`src/rtl/kernel_gen_pkg.sv`:
```
// Shared types for the kernel stream generator: kernel modes and FSM state encoding.
package kernel_gen_pkg;

  localparam logic [1:0] MODE_EDGE     = 2'd0;
  localparam logic [1:0] MODE_PREWITT  = 2'd1;
  localparam logic [1:0] MODE_IDENTITY = 2'd2;
  localparam logic [1:0] MODE_RSVD     = 2'd3;

  typedef enum logic [1:0] {
    KM_EDGE     = MODE_EDGE,
    KM_PREWITT  = MODE_PREWITT,
    KM_IDENTITY = MODE_IDENTITY,
    KM_RSVD     = MODE_RSVD
  } kernel_mode_t;

  typedef logic [0:0] kgen_state_t;
  localparam kgen_state_t IDLE   = 1'b0;
  localparam kgen_state_t STREAM = 1'b1;

endpackage

```
`src/rtl/kernel_stream_gen_coef.sv`:
```
// Combinational X/Y coefficient lookup for one (row, col) position of a KSIZE x KSIZE kernel.
module kgen_coef
  import kernel_gen_pkg::*;
#(
  parameter int KSIZE = 3,
  parameter int CW    = 5,
  parameter int SW    = 4
) (
  input  logic [$clog2(KSIZE)-1:0] row,
  input  logic [$clog2(KSIZE)-1:0] col,
  input  kernel_mode_t             mode,
  input  logic [SW-1:0]            scalar,
  output logic signed [CW-1:0]     x,
  output logic signed [CW-1:0]     y
);

  localparam int RW = $clog2(KSIZE);
  localparam logic [RW-1:0] MID = RW'((KSIZE - 1) / 2);

  function automatic logic signed [CW-1:0] neg_wrap(input logic signed [CW-1:0] v);
    return (~v) + 1'b1;
  endfunction

  logic signed [CW-1:0] s;
  logic signed [CW-1:0] wr;
  logic signed [CW-1:0] wc;

  always_comb begin
    x  = '0;
    y  = '0;
    s  = (mode == KM_EDGE) ? {{(CW-SW){1'b0}}, scalar} : CW'(1);
    wr = (row == MID) ? s : CW'(1);
    wc = (col == MID) ? s : CW'(1);
    // reserved mode falls through to identity
    if (mode == KM_EDGE || mode == KM_PREWITT) begin
      x = (col < MID) ? wr : ((col == MID) ? '0 : neg_wrap(wr));
      y = (row < MID) ? wc : ((row == MID) ? '0 : neg_wrap(wc));
    end else begin
      x = (row == MID && col == MID) ? CW'(1) : '0;
      y = x;
    end
  end

endmodule

```
`src/rtl/kernel_stream_gen.sv`:
```
// Streams X/Y gradient-kernel coefficient pairs row-major after a config handshake.
// Optional KGEN_REPLAY_EN adds a replay input that restarts the last latched configuration.
module kernel_stream_gen
  import kernel_gen_pkg::*;
#(
  parameter int KSIZE = 3,
  parameter int CW    = 5,
  parameter int SW    = 4
) (
  input  logic                     clk,
  input  logic                     rst,
  input  logic                     cfg_valid,
  output logic                     cfg_ready,
  input  logic [1:0]               cfg_mode,
  input  logic [SW-1:0]            cfg_scalar,
`ifdef KGEN_REPLAY_EN
  input  logic                     replay,
`endif
  output logic                     coef_valid,
  input  logic                     coef_ready,
  output logic signed [CW-1:0]     coef_x,
  output logic signed [CW-1:0]     coef_y,
  output logic [$clog2(KSIZE)-1:0] coef_row,
  output logic [$clog2(KSIZE)-1:0] coef_col,
  output logic                     coef_last,
  output logic                     busy
);

  localparam int RW = $clog2(KSIZE);
  localparam logic [RW-1:0] LAST = RW'(KSIZE - 1);

  kgen_state_t          state_q, state_n;
  kernel_mode_t         mode_q, mode_n;
  logic [SW-1:0]        scalar_q, scalar_n;
  logic [RW-1:0]        row_n, col_n;
  logic signed [CW-1:0] x_n, y_n;
  logic                 replay_req;

`ifdef KGEN_REPLAY_EN
  assign replay_req = replay;
`else
  assign replay_req = 1'b0;
`endif

  always_comb begin
    state_n  = state_q;
    mode_n   = mode_q;
    scalar_n = scalar_q;
    row_n    = coef_row;
    col_n    = coef_col;
    if (state_q == IDLE) begin
      // cfg_ready is low for the first cycle after reset, so it gates both entries
      if (cfg_valid && cfg_ready) begin
        mode_n   = kernel_mode_t'(cfg_mode);
        scalar_n = cfg_scalar;
        row_n    = '0;
        col_n    = '0;
        state_n  = STREAM;
      end else if (replay_req && cfg_ready) begin
        row_n   = '0;
        col_n   = '0;
        state_n = STREAM;
      end
    end else if (coef_ready) begin
      if (coef_last) begin
        row_n   = '0;
        col_n   = '0;
        state_n = IDLE;
      end else if (coef_col == LAST) begin
        col_n = '0;
        row_n = coef_row + 1'b1;
      end else begin
        col_n = coef_col + 1'b1;
      end
    end
  end

  // coefficients are looked up for the next beat so the outputs come straight from flops
  kgen_coef #(
    .KSIZE (KSIZE),
    .CW    (CW),
    .SW    (SW)
  ) u_coef (
    .row    (row_n),
    .col    (col_n),
    .mode   (mode_n),
    .scalar (scalar_n),
    .x      (x_n),
    .y      (y_n)
  );

  always_ff @(posedge clk or posedge rst) begin
    if (rst) begin
      state_q    <= IDLE;
      mode_q     <= KM_EDGE;
      scalar_q   <= '0;
      coef_row   <= '0;
      coef_col   <= '0;
      coef_x     <= '0;
      coef_y     <= '0;
      coef_last  <= 1'b0;
      coef_valid <= 1'b0;
      busy       <= 1'b0;
      cfg_ready  <= 1'b0;
    end else begin
      state_q    <= state_n;
      mode_q     <= mode_n;
      scalar_q   <= scalar_n;
      coef_row   <= row_n;
      coef_col   <= col_n;
      coef_x     <= (state_n == STREAM) ? x_n : '0;
      coef_y     <= (state_n == STREAM) ? y_n : '0;
      coef_last  <= (state_n == STREAM) && (row_n == LAST) && (col_n == LAST);
      coef_valid <= (state_n == STREAM);
      busy       <= (state_n == STREAM);
      cfg_ready  <= (state_n == IDLE);
    end
  end

endmodule

```
`config.mk`:
```
export PLATFORM = asap7
export DESIGN_NAME = kernel_stream_gen
export DESIGN_NICKNAME = d
export VERILOG_FILES = /design/src/rtl/kernel_gen_pkg.sv /design/src/rtl/kernel_stream_gen_coef.sv /design/src/rtl/kernel_stream_gen.sv
export SDC_FILE = /design/constraint.sdc
export NUM_CORES = 1
export LEC_CHECK = 0
export BUFFER_PORTS_ARGS = -buffer_cell BUFx2_ASAP7_75t_R
export CORE_MARGIN = 1
export CORE_UTILIZATION = 30
export CORNER = TC
export CTS_CLUSTER_SIZE = 30
export DETAILED_ROUTE_END_ITERATION = 7
export PLACE_DENSITY = 0.54
export SYNTH_ARGS = -nofsm -noshare
export SYNTH_HDL_FRONTEND = slang
export SYNTH_HIERARCHICAL = 1
export SYNTH_MINIMUM_KEEP_SIZE = 0
export SYNTH_SLANG_ARGS = --single-unit
```
`constraint.sdc`:
```
# times in ps, capacitances in fF
create_clock -name clk -period 300 [get_ports clk]
set_input_delay 30 -clock clk [delete_from_list [all_inputs] [get_ports clk]]
set_output_delay 30 -clock clk [all_outputs]
set_load 3 [all_outputs]
```
`asap7_excerpts/config.mk`:
```
# Some lines of asap7/config.mk
# The design's config.mk overrides what is set with ?=.
export DONT_USE_CELLS          = *x1p*_ASAP7* *xp*_ASAP7*
export DONT_USE_CELLS          += SDF* ICG*
export PLACE_DENSITY ?= 0.60
export MIN_ROUTING_LAYER       ?= M2
export MIN_CLK_ROUTING_LAYER   ?= M4
export MAX_ROUTING_LAYER       ?= M7
```
`asap7_excerpts/tech.lef`:
```
# Some lines of asap7/lef/asap7_tech_1x_201209.lef
LAYER M2
  TYPE ROUTING ;
  DIRECTION HORIZONTAL ;
  WIDTH 0.018 ;
  PITCH 0.045 0.036 ;
END M2
LAYER M3
  TYPE ROUTING ;
  DIRECTION VERTICAL ;
  PITCH 0.036 ;
  WIDTH 0.018 ;
END M3
LAYER M4
  TYPE ROUTING ;
  DIRECTION HORIZONTAL ;
  PITCH 0.048 ;
  WIDTH 0.024 ;
END M4
LAYER M5
  TYPE ROUTING ;
  DIRECTION VERTICAL ;
  PITCH 0.048 ;
  WIDTH 0.024 ;
END M5
LAYER M6
  TYPE ROUTING ;
  DIRECTION HORIZONTAL ;
  PITCH 0.064 ;
  WIDTH 0.032 ;
END M6
LAYER M7
  TYPE ROUTING ;
  DIRECTION VERTICAL ;
  PITCH 0.064 ;
  WIDTH 0.032 ;
  TYPE ROUTING ;
  DIRECTION VERTICAL ;
END M7
# Some lines of asap7/lef/asap7sc7p5t_28_R_1x_220121a.lef
SITE asap7sc7p5t
  CLASS CORE ;
  SIZE 0.054 BY 0.270 ;
END asap7sc7p5t
```
`asap7_excerpts/setRC.tcl`:
```
# Some lines of asap7/setRC.tcl
# kohm/um and fF/um, for estimates until the routed wires are extracted.
set_layer_rc -layer M2 -resistance 4.62311E-02 -capacitance 1.84542E-01
set_layer_rc -layer M3 -resistance 3.63251E-02 -capacitance 1.53955E-01
set_layer_rc -layer M4 -resistance 2.03083E-02 -capacitance 1.89434E-01
set_layer_rc -layer M5 -resistance 1.93005E-02 -capacitance 1.71593E-01
set_layer_rc -layer M6 -resistance 1.18619E-02 -capacitance 1.76146E-01
set_layer_rc -layer M7 -resistance 1.25311E-02 -capacitance 1.47030E-01
set_wire_rc -signal -resistance 3.23151E-02 -capacitance 1.73323E-01
set_wire_rc -clock -resistance 5.13971E-02 -capacitance 1.44549E-01
```
`asap7_excerpts/cells.lib`:
```
/* Excerpt of the cell library that the flow read, with its values unchanged. Cells: for some kinds
   of gate, the type with the most total area after synthesis of the first run. It also covers part
   of the worst setup path after synthesis of the first run. Delay tables are given for some arcs of
   that path, cut to the rows and columns near its slews and loads. Further tables are examples,
   with their first few index points only. All files have the units and conditions of the first.
   Everything else is left out. */
/* asap7/lib/NLDM/asap7sc7p5t_AO_RVT_TT_nldm_211120.lib.gz */
library (asap7sc7p5t_AO_RVT_TT_nldm_211120) {
  delay_model : table_lookup;
  capacitive_load_unit (1,ff);
  leakage_power_unit : "1pW";
  time_unit : "1ps";
  voltage_unit : "1V";
  nom_temperature : 25;
  nom_voltage : 0.7;
  operating_conditions (PVT_0P7V_25C) {
    process : 1;
    temperature : 25;
    voltage : 0.7;
  }
  lu_table_template (delay_template_7x7_x1) {
    variable_1 : input_net_transition;
    variable_2 : total_output_net_capacitance;
  }
  cell (AO21x1_ASAP7_75t_R) {
    area : 0.08748;
    leakage_power () {
      value : 121.333;
    }
    pin (Y) {
      direction : output;
      function : "(A1 * A2) + (B)";
      timing () {
        related_pin : "A2";
        timing_sense : positive_unate;
        timing_type : combinational;
        cell_fall (delay_template_7x7_x1) {
          index_1 ("10, 20, 40");
          index_2 ("0.72, 1.44, 2.88");
          values ( \
            "20.3209, 23.341, 28.467", \
            "23.3386, 26.3504, 31.5679", \
            "28.2761, 31.4172, 36.8163" \
          );
        }
      }
    }
    pin (A1) {
      direction : input;
      capacitance : 0.556025;
    }
    pin (A2) {
      direction : input;
      capacitance : 0.57002;
    }
    pin (B) {
      direction : input;
      capacitance : 0.570737;
    }
  }
}
/* asap7/lib/NLDM/asap7sc7p5t_INVBUF_RVT_TT_nldm_220122.lib.gz */
library (asap7sc7p5t_INVBUF_RVT_TT_nldm_211120) {
  lu_table_template (delay_template_7x7_x1) {
    variable_1 : input_net_transition;
    variable_2 : total_output_net_capacitance;
  }
  cell (BUFx2_ASAP7_75t_R) {
    area : 0.0729;
    pin (Y) {
      direction : output;
      function : "A";
      timing () {
        related_pin : "A";
        timing_sense : positive_unate;
        timing_type : combinational;
        cell_rise (delay_template_7x7_x1) {
          index_1 ("10, 20");
          index_2 ("2.88, 5.76");
          values ( \
            "22.2233, 28.3809", \
            "25.515, 31.5351" \
          );
        }
      }
    }
    pin (A) {
      direction : input;
      capacitance : 0.534279;
    }
  }
  cell (INVx1_ASAP7_75t_R) {
    area : 0.04374;
    leakage_power () {
      value : 51.1588;
    }
    pin (Y) {
      direction : output;
      function : "!A";
      timing () {
        related_pin : "A";
        timing_sense : negative_unate;
        timing_type : combinational;
        cell_rise (delay_template_7x7_x1) {
          index_1 ("10, 20, 40");
          index_2 ("1.44, 2.88, 5.76");
          values ( \
            "11.6159, 17.3129, 28.738", \
            "15.2686, 21.1646, 32.4575", \
            "20.6986, 28.2361, 39.9619" \
          );
        }
      }
    }
    pin (A) {
      direction : input;
      capacitance : 0.619928;
    }
  }
}
/* asap7/lib/NLDM/asap7sc7p5t_OA_RVT_TT_nldm_211120.lib.gz */
library (asap7sc7p5t_OA_RVT_TT_nldm_211120) {
  lu_table_template (delay_template_7x7_x1) {
    variable_1 : input_net_transition;
    variable_2 : total_output_net_capacitance;
  }
  cell (OA21x2_ASAP7_75t_R) {
    area : 0.10206;
    leakage_power () {
      value : 177.822;
    }
    pin (Y) {
      direction : output;
      function : "(A1 * B) + (A2 * B)";
      timing () {
        related_pin : "A2";
        timing_sense : positive_unate;
        timing_type : combinational;
        cell_fall (delay_template_7x7_x1) {
          index_1 ("5, 10");
          index_2 ("2.88, 5.76");
          values ( \
            "27.2029, 32.9431", \
            "28.5773, 34.3032" \
          );
        }
      }
    }
    pin (A1) {
      direction : input;
      capacitance : 0.554684;
    }
    pin (A2) {
      direction : input;
      capacitance : 0.584891;
    }
    pin (B) {
      direction : input;
      capacitance : 0.572654;
    }
  }
}
/* asap7/lib/NLDM/asap7sc7p5t_SEQ_RVT_TT_nldm_220123.lib */
library (asap7sc7p5t_SEQ_RVT_TT_nldm_220123) {
  lu_table_template (delay_template_7x7) {
    variable_1 : input_net_transition;
    variable_2 : total_output_net_capacitance;
  }
  power_lut_template (passive_power_template_7x1) {
    variable_1 : input_transition_time;
  }
  cell (DFFASRHQNx1_ASAP7_75t_R) {
    area : 0.37908;
    leakage_power () {
      value : 288.555;
    }
    pin (QN) {
      direction : output;
      function : "IQN";
      timing () {
        related_pin : "CLK";
        timing_sense : non_unate;
        timing_type : rising_edge;
        cell_fall (delay_template_7x7) {
          index_1 ("5, 10");
          index_2 ("1.44, 2.88, 5.76");
          values ( \
            "58.133, 67.2161, 80.6453", \
            "59.8579, 68.9454, 82.3745" \
          );
        }
      }
    }
    pin (CLK) {
      direction : input;
      capacitance : 0.462899;
      internal_power () {
        when : "(!D * !RESETN * !SETN * !QN)";
        rise_power (passive_power_template_7x1) {
          index_1 ("5, 10");
          values ( \
            "0.267014, 0.264108" \
          );
        }
      }
    }
    pin (D) {
      direction : input;
      capacitance : 0.561679;
    }
    pin (RESETN) {
      direction : input;
      capacitance : 0.73979;
    }
    pin (SETN) {
      direction : input;
      capacitance : 1.07945;
    }
    ff (IQN,IQNN) {
      clear : "!SETN";
      clocked_on : "CLK";
      next_state : "!D";
      preset : "!RESETN";
    }
  }
}
/* asap7/lib/NLDM/asap7sc7p5t_SIMPLE_RVT_TT_nldm_211120.lib.gz */
library (asap7sc7p5t_SIMPLE_RVT_TT_nldm_211120) {
  lu_table_template (delay_template_7x7_x1) {
    variable_1 : input_net_transition;
    variable_2 : total_output_net_capacitance;
  }
  cell (AND2x4_ASAP7_75t_R) {
    area : 0.1458;
    leakage_power () {
      value : 299.573;
    }
    pin (Y) {
      direction : output;
      function : "(A * B)";
      timing () {
        related_pin : "A";
        timing_sense : positive_unate;
        timing_type : combinational;
        cell_rise (delay_template_7x7_x1) {
          index_1 ("10, 20, 40");
          index_2 ("2.88, 5.76");
          values ( \
            "20.2724, 23.8726", \
            "22.5396, 26.1256", \
            "26.273, 29.9718" \
          );
        }
      }
    }
    pin (A) {
      direction : input;
      capacitance : 1.02282;
    }
    pin (B) {
      direction : input;
      capacitance : 0.986417;
    }
  }
  cell (OR2x2_ASAP7_75t_R) {
    area : 0.08748;
    pin (Y) {
      direction : output;
      function : "(A) + (B)";
      timing () {
        related_pin : "A";
        timing_sense : positive_unate;
        timing_type : combinational;
        cell_fall (delay_template_7x7_x1) {
          index_1 ("20, 40, 80");
          index_2 ("1.44, 2.88");
          values ( \
            "27.2694, 30.695", \
            "31.9169, 35.3714", \
            "38.7276, 42.3863" \
          );
        }
      }
    }
    pin (A) {
      direction : input;
      capacitance : 0.506717;
    }
    pin (B) {
      direction : input;
      capacitance : 0.520764;
    }
  }
}
```
# The excerpt's cells in the synthesized netlist of the first run

Cells by type:

| cell type                     | count | total area (um^2) |
|---|---|---|
| DFFASRHQNx1                   | 23    | 8.719 |
| AO21x1                        | 15    | 1.312 |
| AND2x4                        | 8     | 1.166 |
| OA21x2                        | 10    | 1.021 |
| INVx1                         | 22    | 0.962 |
| BUFx2                         | 4     | 0.292 |
| OR2x2                         | 3     | 0.262 |
| types not in the excerpt (28) | 72    | 7.786 |
| all cells                     | 157   | 21.520 |

# Slew, load and delay along the worst setup path after synthesis of the first run

Ideal clock, no wire load.

Path type: register to register
Launch clock arrival: 0.0 ps

Arc by arc:

| cell type   | pins      | transitions  | input transition (ps) | fanout | load capacitance (fF) | arc delay (ps) |
|---|---|---|---|---|---|---|
| DFFASRHQNx1 | CLK to QN | rise to fall | 0.0                   | 5      | 3.76                  | 69.6 |
| OR2x2       | A to Y    | fall to fall | 43.7                  | 2      | 1.10                  | 31.7 |
| OR2x4       | B to Y    | fall to fall | 11.0                  | 2      | 1.52                  | 32.0 |
| AO21x1      | A2 to Y   | fall to fall | 12.9                  | 1      | 0.58                  | 20.6 |
| OA21x2      | A2 to Y   | fall to fall | 9.1                   | 9      | 4.89                  | 32.3 |
| INVx1       | A to Y    | fall to rise | 23.1                  | 5      | 2.72                  | 21.6 |
| AND3x1      | B to Y    | rise to rise | 28.6                  | 1      | 0.53                  | 27.1 |
| BUFx2       | A to Y    | rise to rise | 11.6                  | 6      | 5.33                  | 28.0 |
| AO21x1      | A1 to Y   | rise to rise | 27.1                  | 1      | 0.39                  | 19.6 |
| OA211x2     | B to Y    | rise to rise | 8.7                   | 1      | 1.02                  | 26.6 |
| AND2x4      | A to Y    | rise to rise | 12.8                  | 1      | 0.56                  | 18.0 |

Arrival: 327.1 ps
Required time: 281.5 ps
Path slack: -45.5 ps

==> metrics.log, run 1 <==
INFO  metric outcome = complete, but fails checks
INFO  metric failing_checks = setup timing
INFO  metric start_util = 0.305
INFO  metric cts.clk_slew.worst_paths = around 41 ps
INFO  metric port_buffers = 27
INFO  metric wl_per_cell = 1.48 µm
INFO  metric asyncSetResetFlopFracSynth = 1.00
INFO  metric initial_drt_markers = 34
INFO  metric setup_slack = -19.8 ps
INFO  metric via_per_inst = between 5 and 6
INFO  metric ant_nets = 0
INFO  metric synth_cells = ~160
INFO  metric power_after_layout = 787 µW
INFO  metric worst_hold_startpoint = cfg_mode[1]
INFO  metric worstSkewPairLatency = between 40 and 50 ps
INFO  metric rsz0062_at_grt = yes
INFO  metric multi_input_area = about 12 µm²
INFO  metric fp.dieArea = 110 µm²
INFO  metric setup_viol_count_final = 10
INFO  metric p_clk_frac = 0.066
INFO  metric worst_clock_skew = a little over 5 ps
INFO  metric chipWidth = 10.5 µm
INFO  metric hold_violations = 0
INFO  metric post_synth_design_cell_area = around 22 µm²
INFO  metric hp_class = in2reg
INFO  metric crit_type = reg2reg
INFO  metric cts_root_buf = BUFx2_ASAP7_75t_R
INFO  metric timing.critical_path.fanout_max = 5
INFO  metric timing_worst_slew_pin_value = approximately 190 ps
INFO  metric floorplan.core_area = roughly 71 µm²
INFO  metric io-pin-count = 28
INFO  metric max_ir_drop_vdd = approximately 0.0047 V
INFO  metric layout.filler_cells = approximately 370
INFO  metric detailedPlacementHpwl = ~320 µm
INFO  metric route.final.wire_length = 455 µm
INFO  metric area_delta_synth_final = 44.8%
INFO  metric synth_seq_area_share = 0.405
INFO  metric first_pass_iters = 2
INFO  metric placementRows = 31
INFO  metric sw_frac_of_total = 0.408
INFO  metric grt-ovfl-total = 0
INFO  metric cellLeakagePower = around 0.025 µW
INFO  metric worst-endpoint-arrival = ~360 ps
INFO  metric die-height = ~10 µm
INFO  metric power.switching = between 300 and 400 µW
INFO  metric yosys.cell_types.count = 35
INFO  metric placed_cell_area = approximately 29 µm²
INFO  metric finalCriticalPeriod = 320 ps
INFO  metric postLayoutCoreUtil = 0.442
INFO  metric relSlewSlack = 0.405
INFO  metric drt_drc_violations_left = 0
INFO  metric routed-via-count = 1663
INFO  metric grt_usage = 0.0502
INFO  metric crit_path_end_kind = register
INFO  metric avgSynthCellArea = between 0.1 and 0.15 µm²
INFO  metric largest_net_degree_at_the_start_of_global_routing = 24
INFO  metric synth.ff_latch_count = 23
INFO  metric period_share = 1.07
INFO  metric cts.sinks = 23
INFO  metric cts_tree = built
INFO  metric r2r_start = state_q$_DFF_PP0_
INFO  metric seq_cell_area = around 8.7 µm²
INFO  metric antennaDiodeCount = 0
INFO  metric cts.htree.levels = 1
INFO  metric cp-startpoint = state_q$_DFF_PP0_
INFO  metric ys.flop_type = DFFASRHQNx1_ASAP7_75t_R
INFO  metric finalWeightedCongestion = between 0.5 and 0.6
INFO  metric cts_bufs_inserted = 3
INFO  metric p_comb_frac = 0.733
INFO  metric final_area = between 30 and 40 µm²
INFO  metric fin_nets = ~260
INFO  metric synth.yosys.warnings = 33
INFO  metric startpoint_type = register
INFO  metric first_global_vias = roughly 1500
INFO  metric clock_tree.buffer_depth = 2
INFO  metric max_freq = approximately 3.1 GHz
INFO  metric required = ~340 ps
INFO  metric seq_power_share = 0.201
INFO  metric internal_power = about 470 µW
INFO  metric cap_violations = 0
INFO  metric power_per_unit_of_standard_cell_area = 25300 nW/µm²
INFO  metric maxSlewViolCount = 0
INFO  metric final_layout_size_suffix_gt1_frac = 0.567
INFO  metric grt_pass1_wl = 710 µm
[worst paths after layout]
kind / to / slack [ps] / cells after the start
worst min register to register: mode_q[1]$_DFF_PP0_ / 79 / 2
worst max-delay path: coef_y[1]$_DFF_PP0_ / -20 / 10
worst max register to register: coef_y[1]$_DFF_PP0_ / -20 / 10
min in group asynchronous: coef_x[4]$_DFF_PP0_ / 21 / 2
max in group asynchronous: coef_col[1]$_DFF_PP0_ / 244 / 2
worst min-delay path: mode_q[1]$_DFF_PP0_ / 6 / 2
[cell usage after synthesis (2+ instances only)]
| master | count | area (µm²) |
|---|---|---|
| OR3x1_ASAP7_75t_R | 4 | 0.350 |
| BUFx6f_ASAP7_75t_R | 3 | 0.437 |
| DFFASRHQNx1_ASAP7_75t_R | 23 | 8.72 |
| INVx1_ASAP7_75t_R | 22 | 0.962 |
| OAI21x1_ASAP7_75t_R | 5 | 0.583 |
| AND5x1_ASAP7_75t_R | 5 | 0.583 |
| INVx2_ASAP7_75t_R | 5 | 0.292 |
| OA21x2_ASAP7_75t_R | 10 | 1.02 |
| OR4x1_ASAP7_75t_R | 3 | 0.306 |
| AND2x4_ASAP7_75t_R | 8 | 1.17 |
| NAND2x1_ASAP7_75t_R | 5 | 0.437 |
| BUFx2_ASAP7_75t_R | 4 | 0.292 |
| AO21x1_ASAP7_75t_R | 15 | 1.31 |
| OR2x2_ASAP7_75t_R | 3 | 0.262 |
| NOR2x1_ASAP7_75t_R | 10 | 0.875 |
| AND2x2_ASAP7_75t_R | 10 | 0.875 |
| AND3x1_ASAP7_75t_R | 2 | 0.175 |
| AO32x1_ASAP7_75t_R | 3 | 0.350 |
[power groups by stage]
| stage | Combinational, µW | Sequential [µW] | Clock, µW |
|---|---|---|---|
| 4_1_cts | 558 | 158 | 54.1 |
| 3_3_place_gp | 506 | 164 | 0 |
| 3_5_place_dp | 505 | 163 | 0 |
| 2_1_floorplan | 371 | 165 | 0 |
| 6_report | 576 | 158 | 52.0 |
| 5_1_grt | 599 | 160 | 56.3 |
[timing repair]
action / in CTS / in global routing
endpoints found under the setup margin: 10 / 10
gates cloned: 1 / 0
setup buffers: 7 / 2
pin swaps: 14 / 11
gates resized for setup: 16 / 5
hold buffers: 0 / 0
[metrics by stage]
step | std cells | setup WS [ps] | hold slack (ps) | TNS [ps]
finish | 307 | -19.8 | 5.52 | -107
global route | 307 | -29.8 | 1.97 | -191
CTS | 305 | -13.5 | 3.78 | -54.3
detailed placement | 293 | -23.2 | 64.7 | -146
global placement | 293 | -20.2 | 64.7 | -145
floorplan | 179 | -32.1 | 40.2 | -182
[registers in the layout, summed over array words and instances (netlist names)]
signal     cells
coef_col       2
coef_last      1
coef_row       2
coef_x         5
scalar_q       4
cfg_ready      1
state_q        1
mode_q         2
coef_y         5
[routing by layer]
layer	global-route usage	part of all wire	up-vias	wire length, µm
M7	0	0	-	0
M6	0	0	0	0
M5	0.0115	0.020	0	9
M4	0.0180	0.081	14	37
M3	0.0957	0.47	83	215
M2	0.120	0.42	897	192
M1	-	-	669	-
[critical path: stages (launching register included)]
cell and delay (ps):
DFFASRHQNx1_ASAP7_75t_R 68, BUFx3_ASAP7_75t_R 27, INVx4_ASAP7_75t_R 11, AO21x1_ASAP7_75t_R 25
AND2x2_ASAP7_75t_R 25, OAI21x1_ASAP7_75t_R 19, INVx2_ASAP7_75t_R 11, OR4x1_ASAP7_75t_R 47
OR3x1_ASAP7_75t_R 37, AOI211x1_ASAP7_75t_R 18, AND2x4_ASAP7_75t_R 20
[final cells by class]
| class | count | area share |
|---|---|---|
| well taps | 62 | 0.0580 |
| inverters | 29 | 0.0477 |
| flip-flops and latches | 23 | 0.280 |
| tie cells | 23 | 0.0323 |
| multi-input cells | 97 | 0.375 |
| repair buffers | 69 | 0.193 |
| clock buffers | 4 | 0.0136 |
[cells by family (layout without fill, tap and decap cells)]
family | Yosys count | after routing | share of synthesized area
compound gates | 38 | 38 | 0.191
xor+xnor | 1 | 1 | 0.00745
buf+inv | 37 | 102 | 0.112
flops | 23 | 23 | 0.405
other cells | 1 | 23 | 0.00203
simple gates | 57 | 58 | 0.283
[placed cells by master, fill, tap and decap left out, drive strengths merged]
master,instances
AND2,18
AO21,15
OR3,4
BUF,73
NOR3,1
AO32,3
NOR2,10
OR4,4
TIEHI,23
OR2,5
DFFASRHQN,23
AOI21,1
AND5,5
INV,29
OAI21,5
AND3,4
AOI221,1
XNOR2,1
AOI211,1
AO211,1
OA21,10
OA211,1
OR5,1
NAND2,6
Power figures use the tool's default switching activity.
==> run 2, diff against run 1 <==
CORE_UTILIZATION = 25   (was 30)
PLACE_DENSITY = 0.48   (was 0.54)
==> run 2 against run 1 <==
Compared with the run above: the flow still finishes with violations (setup timing); sequential cell count unchanged; clock skew decreased by 0.48 ps; utilization decreased by 7.6 points; final cell count grew 2.0%; fmax increased by 1.7%; first-iteration DRC count decreased by 24%; power decreased by 1.8%; non-clock buffer count rose by 1; critical path depth shrank 1; combinational power shrank 3%; sequential power about the same; sequential share of layout area rose by 0.11 points.
==> metrics.log, run 2 (synthesis gave the netlist of run 1 again) <==
INFO  metric grt-ovfl-total = 0 (unchanged)
INFO  metric dr_wl_m4 = 31 µm (-16%)
INFO  metric worst_clock_skew = 4.65 ps (-0.478 ps)
INFO  metric chipWidth = 11.3 µm (+7.7%)
INFO  metric floorplan.core_area = 84.8 µm² (+20%)
INFO  metric fin_nets = 256 (unchanged)
INFO  metric fin_setup_tns = -109 ps (-2.08 ps)
INFO  metric cellLeakagePower = 0.0252 µW (-1.2%)
INFO  metric cts.clk_slew.worst_paths = 38 ps (-2 ps)
INFO  metric ant_nets = 0 (unchanged)
INFO  metric hold_violations = 0 (unchanged)
INFO  metric setup_viol_count_final = 10 (unchanged)
INFO  metric finalWeightedCongestion = 0.520 (-3.4%)
INFO  metric grt_usage = 0.0424 (-0.00779)
INFO  metric initial_drt_markers = 26 (-24%)
INFO  metric clock_tree.buffer_depth = 2 (unchanged)
INFO  metric grt_pass1_wl = 689 µm (-3.0%)
INFO  metric rsz0062_at_grt = yes
INFO  metric cts.sinks = 23 (unchanged)
INFO  metric power_per_unit_of_standard_cell_area = 24900 nW/µm² (-1.4%)
INFO  metric dpl_worst_slack = -21.9 ps (+1.28 ps)
INFO  metric outcome = complete, but fails checks
INFO  metric max_freq = 3.18 GHz (+1.7%)
INFO  metric port_buffers = 27 (unchanged)
INFO  metric hp_class = in2reg
INFO  metric regs_by_ff_count = coef_x (5), coef_y (5), scalar_q (4)
INFO  metric internal_power = 463 µW (-0.58%)
INFO  metric finalCriticalPeriod = 315 ps (-5.20 ps)
INFO  metric required = 352 ps (+13 ps)
INFO  metric relSlewSlack = 0.378 (-0.0268)
INFO  metric routed-via-count = 1617 (-2.8%)
INFO  metric failing_checks = setup timing
INFO  metric max_ir_drop_vdd = 0.00487 V (+3.0%)
INFO  metric cts.htree.levels = 1 (unchanged)
INFO  metric p_comb_frac = 0.725 (-0.008)
INFO  metric timing.critical_path.fanout_max = 5 (unchanged)
INFO  metric fp.dieArea = 127 µm² (+16%)
INFO  metric die-height = 11.3 µm (+7.7%)
INFO  metric placed_cell_area = 29.1 µm² (+1.7%)
INFO  metric setup_slack = -14.6 ps (+5.20 ps)
INFO  metric finalHoldWorstSlack = 6.95 ps (+1.43 ps)
INFO  metric crit_path_end_kind = register
INFO  metric p_clk_frac = 0.067 (about the same)
INFO  metric period_share = 1.05 (-0.0173)
INFO  metric worstSkewPairLatency = 49 ps (about the same)
INFO  metric first_pass_iters = 2 (unchanged)
INFO  metric drt_drc_violations_left = 0 (unchanged)
INFO  metric largest_net_degree_at_the_start_of_global_routing = 24 (unchanged)
INFO  metric seq_power_share = 0.208 (+0.007)
INFO  metric cts_bufs_inserted = 3 (unchanged)
INFO  metric cap_violations = 0 (unchanged)
INFO  metric sw_frac_of_total = 0.401 (-0.00720)
INFO  metric mostFrequentLayoutCell = BUFx3_ASAP7_75t_R
INFO  metric start_util = 0.254 (-0.0513)
INFO  metric ctsHoldBuffers = 0 (unchanged)
INFO  metric dr_wl_m3 = 195 µm (-9.3%)
INFO  metric worst-endpoint-arrival = 366 ps (+7 ps)
INFO  metric startpoint_type = register
INFO  metric power.switching = 310 µW (-3.5%)
INFO  metric first_global_vias = 1512 (-1.8%)
INFO  metric power_after_layout = 773 µW (-1.8%)
INFO  metric antennaDiodeCount = 0 (unchanged)
INFO  metric final_layout_size_suffix_gt1_frac = 0.547 (-0.0204)
INFO  metric cts_tree = built
INFO  metric final_area = 31.0 µm² (-0.37%)
INFO  metric maxSlewViolCount = 0 (unchanged)
INFO  metric area_delta_synth_final = 44.2%
INFO  metric crit_type = reg2reg
INFO  metric routed_m2_length = 188 µm (-2.1%)
INFO  metric io-pin-count = 28 (unchanged)
INFO  metric detailedPlacementHpwl = 335 µm (+4.8%)
INFO  metric placementRows = 34 (+9.7%)
INFO  metric wl_per_cell = 1.36 µm (-8.4%)
INFO  metric via_per_inst = 5.17 (-4.6%)
INFO  metric timing_worst_slew_pin_value = 199 ps (+8.58 ps)
INFO  metric commonest_cells_after_routing_fill_and_taps_aside = 37 x BUFx3_ASAP7_75t_R, 30 x BUFx2_ASAP7_75t_R, 23 x DFFASRHQNx1_ASAP7_75t_R, 23 x TIEHIx1_ASAP7_75t_R, 19 x INVx1_ASAP7_75t_R
INFO  metric route.final.wire_length = 425 µm (-6.6%)
INFO  metric cts_root_buf = BUFx2_ASAP7_75t_R
-- run 2: final cells by class --
class | instances | area [µm²]
clock buffers | 4 | 0.423
fillers | 439 | 53.7
inverters | 29 | 1.47
multi-input cells | 96 | 11.4
flip-flops and latches | 23 | 8.72
well taps | 68 | 1.98
tie cells | 23 | 1.01
repair buffers | 70 | 6.08
-- run 2: timing repair --
item,CTS,global route
resized for setup,10,3
setup buffers,7,0
hold endpoints to repair,0,0
setup endpoints to repair,10,10
pin swaps,10,4
-- run 2: routing by layer --
layer	GRT usage	part of all wire	vias to the layer above
M1	-	-	667
M6	0	0	0
M7	0	0	-
M3	0.0818	0.46	62
M2	0.0988	0.44	872
M4	0.0181	0.073	16
M5	0.00871	0.021	0
-- run 2: worst max-delay path, cell delays in order (launching register included) --
cell and delay [ps]:
DFFASRHQNx1_ASAP7_75t_R 88, BUFx3_ASAP7_75t_R 31, OR5x2_ASAP7_75t_R 55, OAI21x1_ASAP7_75t_R 18
BUFx3_ASAP7_75t_R 28, NOR2x1_ASAP7_75t_R 14, AO21x1_ASAP7_75t_R 23, AND3x1_ASAP7_75t_R 16
AO21x1_ASAP7_75t_R 23, AND2x4_ASAP7_75t_R 19
-- run 2: per-stage QoR --
step | std cells | utilization
2_1_floorplan | 179 | -
3_3_place_gp | 302 | 0.343
3_5_place_dp | 302 | 0.343
4_1_cts | 313 | 0.363
5_1_grt | 313 | 0.366
6_report | 313 | 0.366
-- run 2: power groups by stage --
stage | Combinational, µW | Clock [µW] | Sequential (µW)
finish | 560 | 52.0 | 161
global route | 585 | 55.6 | 163
CTS | 555 | 54.8 | 161
detailed placement | 516 | 0 | 164
global placement | 518 | 0 | 164
floorplan | 371 | 0 | 165
-- run 2: path summary, 6_finish.rpt --
| kind | start | endpoint | slack, ps | depth (start not counted) |
|---|---|---|---|---|
| worst max-delay path | coef_col[0]$_DFF_PP0_ | coef_x[3]$_DFF_PP0_ | -15 | 9 |
| worst min-delay path | cfg_mode[1] | mode_q[1]$_DFF_PP0_ | 7 | 2 |
| worst max register to register | coef_col[0]$_DFF_PP0_ | coef_x[3]$_DFF_PP0_ | -15 | 9 |
| worst min register to register | mode_q[1]$_DFF_PP0_ | mode_q[1]$_DFF_PP0_ | 80 | 2 |
| max in group asynchronous | rst | coef_col[1]$_DFF_PP0_ | 241 | 2 |
| min in group asynchronous | rst | coef_x[3]$_DFF_PP0_ | 23 | 2 |
==> run 3, diff against run 2 <==
CORE_ASPECT_RATIO = 2   (was default)
SKIP_LAST_GASP = 1   (was default)
==> run 3 against run 2 <==
Compared with the run above: the flow still finishes with violations (setup timing); sequential share of layout area fell by 0.77 points; largest cell class unchanged; clock power down 2%; critical endpoint is now coef_y[2]$_DFF_PP0_; highest routed layer unchanged; clock skew down 1.7 ps; setup slack got worse by 1.8 ps.
==> metrics.log, run 3 (synthesis gave the netlist of run 1 again) <==
INFO  metric numPlacedInstances = 327 (+8.3%)
INFO  metric first_pass_iters = 2 (unchanged)
INFO  metric detailedPlacementHpwl = 406 µm (+21%)
INFO  metric cts.sinks = 23 (unchanged)
INFO  metric cts_bufs_inserted = 3 (unchanged)
INFO  metric cpMostUsedCell = OR4x1_ASAP7_75t_R
INFO  metric postLayoutCoreUtil = 0.377 (+0.0107)
INFO  metric dr_wl_m4 = 18 µm (-42%)
INFO  metric chipWidth = 8.56 µm (-24%)
INFO  metric finalCriticalPeriod = 316 ps (+1.84 ps)
INFO  metric hp_class = in2reg
INFO  metric final_layout_size_suffix_gt1_frac = 0.557 (+0.0104)
INFO  metric first_global_vias = 1644 (+8.7%)
INFO  metric hold_violations = 0 (unchanged)
INFO  metric finalWeightedCongestion = 0.501 (-3.6%)
INFO  metric cts.clk_slew.worst_paths = 27 ps (-11 ps)
INFO  metric cap_violations = 0 (unchanged)
INFO  metric placed_cell_area = 29.5 µm² (+1.5%)
INFO  metric period_share = 1.05 (+0.00613)
INFO  metric critical_path_buf_inv_count = 3 (+1)
INFO  metric crit_path_cell_trace = BUFx3 -> INVx4 -> AO21x1 -> AND2x2 -> OAI21x1 -> INVx2 -> OR4x1 -> OR4x1 -> AO32x1 -> AND2x4
INFO  metric dr_wl_m3 = 321 µm (+65%)
INFO  metric cellLeakagePower = 0.0250 µW (-0.60%)
INFO  metric via_per_inst = 4.79 (-7.4%)
INFO  metric routed-via-count = 1627 (+0.62%)
INFO  metric area_delta_synth_final = 48.3%
INFO  metric worstSkewPairLatency = 55 ps (+5 ps)
INFO  metric routed_m2_length = 149 µm (-21%)
INFO  metric regs_by_ff_count = coef_x (5), coef_y (5), scalar_q (4)
INFO  metric worst_path_dominant_cell_family = simple AND/OR/NAND/NOR gates
INFO  metric finalHoldWorstSlack = 3.27 ps (-3.68 ps)
INFO  metric required = 355 ps (+4 ps)
INFO  metric worst-endpoint-arrival = 372 ps (+6 ps)
INFO  metric antennaDiodeCount = 0 (unchanged)
INFO  metric wl_per_cell = 1.50 µm (+10%)
INFO  metric grt_pass1_wl = 796 µm (+16%)
INFO  metric floorplan.core_area = 84.7 µm² (-0.10%)
INFO  metric outcome = complete, but fails checks
INFO  metric critical-path-max-stage-delay = 63 ps (-25 ps)
INFO  metric startpoint_type = register
INFO  metric timing_worst_slew_pin_value = 209 ps (+10.1 ps)
INFO  metric cts_tree = built
INFO  metric setup_viol_count_final = 10 (unchanged)
INFO  metric finalNonFillerCells = 340 (+8.6%)
INFO  metric initial_drt_markers = 32 (+23%)
INFO  metric largest_net_degree_at_the_start_of_global_routing = 24 (unchanged)
INFO  metric worst_clock_skew = 2.97 ps (-1.68 ps)
INFO  metric ant_nets = 0 (unchanged)
INFO  metric io-pin-count = 28 (unchanged)
INFO  metric port_buffers = 27 (unchanged)
INFO  metric grt-ovfl-total = 0 (unchanged)
INFO  metric setup_slack = -16.5 ps (-1.84 ps)
INFO  metric final_area = 31.9 µm² (+2.8%)
INFO  metric fp.dieArea = 129 µm² (+1.8%)
INFO  metric timing.critical_path.fanout_max = 5 (unchanged)
INFO  metric power_per_unit_of_standard_cell_area = 24500 nW/µm² (-1.7%)
INFO  metric failing_checks = setup timing
INFO  metric power_after_layout = 781 µW (+1.0%)
INFO  metric cts_root_buf = BUFx4_ASAP7_75t_R
INFO  metric critical-path-slowest-cell = DFFASRHQNx1_ASAP7_75t_R
INFO  metric commonest_cells_after_routing_fill_and_taps_aside = 35 x BUFx3_ASAP7_75t_R, 27 x BUFx2_ASAP7_75t_R, 23 x DFFASRHQNx1_ASAP7_75t_R, 23 x TIEHIx1_ASAP7_75t_R, 19 x INVx1_ASAP7_75t_R
INFO  metric start_util = 0.254 (+0.000261)
INFO  metric crit_path_end_kind = register
INFO  metric ctsHoldBuffers = 0 (unchanged)
INFO  metric rsz0062_at_grt = yes
INFO  metric mostFrequentLayoutCell = BUFx3_ASAP7_75t_R
INFO  metric maxSlewViolCount = 0 (unchanged)
INFO  metric cts.htree.levels = 1 (unchanged)
INFO  metric clock_tree.buffer_depth = 2 (unchanged)
INFO  metric max_freq = 3.16 GHz (-0.58%)
INFO  metric placementRows = 48 (+41%)
INFO  metric max_ir_drop_vdd = 0.00402 V (-17%)
INFO  metric route.final.wire_length = 510 µm (+20%)
INFO  metric grt_usage = 0.0502 (+0.00780)
INFO  metric crit_type = reg2reg
INFO  metric die-height = 15.1 µm (+34%)
INFO  metric relSlewSlack = 0.347 (-0.0316)
INFO  metric drt_drc_violations_left = 0 (unchanged)
INFO  metric fin_nets = 255 (-0.39%)
## run 3: cell types whose count changed in the layout (fill, tap and decap cells not counted), moves of 2 or more
cell,delta
BUFx2_ASAP7_75t_R,-3
BUFx4_ASAP7_75t_R,+3
BUFx3_ASAP7_75t_R,-2
INVx4_ASAP7_75t_R,+2
## run 3: stage by stage
step | setup WS, ps | setup TNS, ps
2_1_floorplan | -32.1 | -182
3_3_place_gp | -21.4 | -136
3_5_place_dp | -23.5 | -138
4_1_cts | -15.7 | -73.1
5_1_grt | -25.9 | -168
6_report | -16.5 | -86.5
## run 3: routing by layer
layer,share of wire,vias up,global-route usage
M1,-,667,-
M6,0,0,0
M4,0.035,17,0.00902
M5,0.039,0,0.0236
M2,0.29,888,0.0757
M3,0.63,55,0.131
M7,0,-,0
## run 3: timing repair
item	CTS	global route
setup buffers	8	0
pin swaps	13	5
gates cloned	1	0
resized for setup	17	2
endpoints found under the setup margin	10	10
## run 3: layout make-up
type	instances	area (µm²)
clock buffers	3	0.306
fillers	449	52.8
flip-flops and latches	23	8.72
inverters	29	1.46
repair buffers	68	5.90
clock inverters	1	0.0875
tie cells	23	1.01
multi-input cells	97	11.6
well taps	96	2.80
## run 3: worst register-to-register path: cells and delay by family, from the launching register on
kind | cells | stage delay [ps]
simple gates | 4 | 130
flops | 1 | 63
buf+inv | 3 | 48
compound gates | 3 | 76
## run 3: worst paths after layout
check,slack [ps],to,depth (start not counted),from
max in group asynchronous,241,coef_x[4]$_DFF_PP0_,2,rst
worst max-delay path,-16,coef_y[2]$_DFF_PP0_,10,state_q$_DFF_PP0_
min in group asynchronous,19,mode_q[0]$_DFF_PP0_,2,rst
worst max register to register,-16,coef_y[2]$_DFF_PP0_,10,state_q$_DFF_PP0_
worst min-delay path,3,mode_q[0]$_DFF_PP0_,2,cfg_mode[0]
worst min register to register,81,mode_q[0]$_DFF_PP0_,2,mode_q[0]$_DFF_PP0_
## run 3: report_power, final
part / total (µW) / internal [µW] / switching (µW)
Sequential: 160 / 140 / 19.9
Combinational: 570 / 295 / 275
Clock: 50.8 / 19.9 / 30.9
Total: 781 / 455 / 325
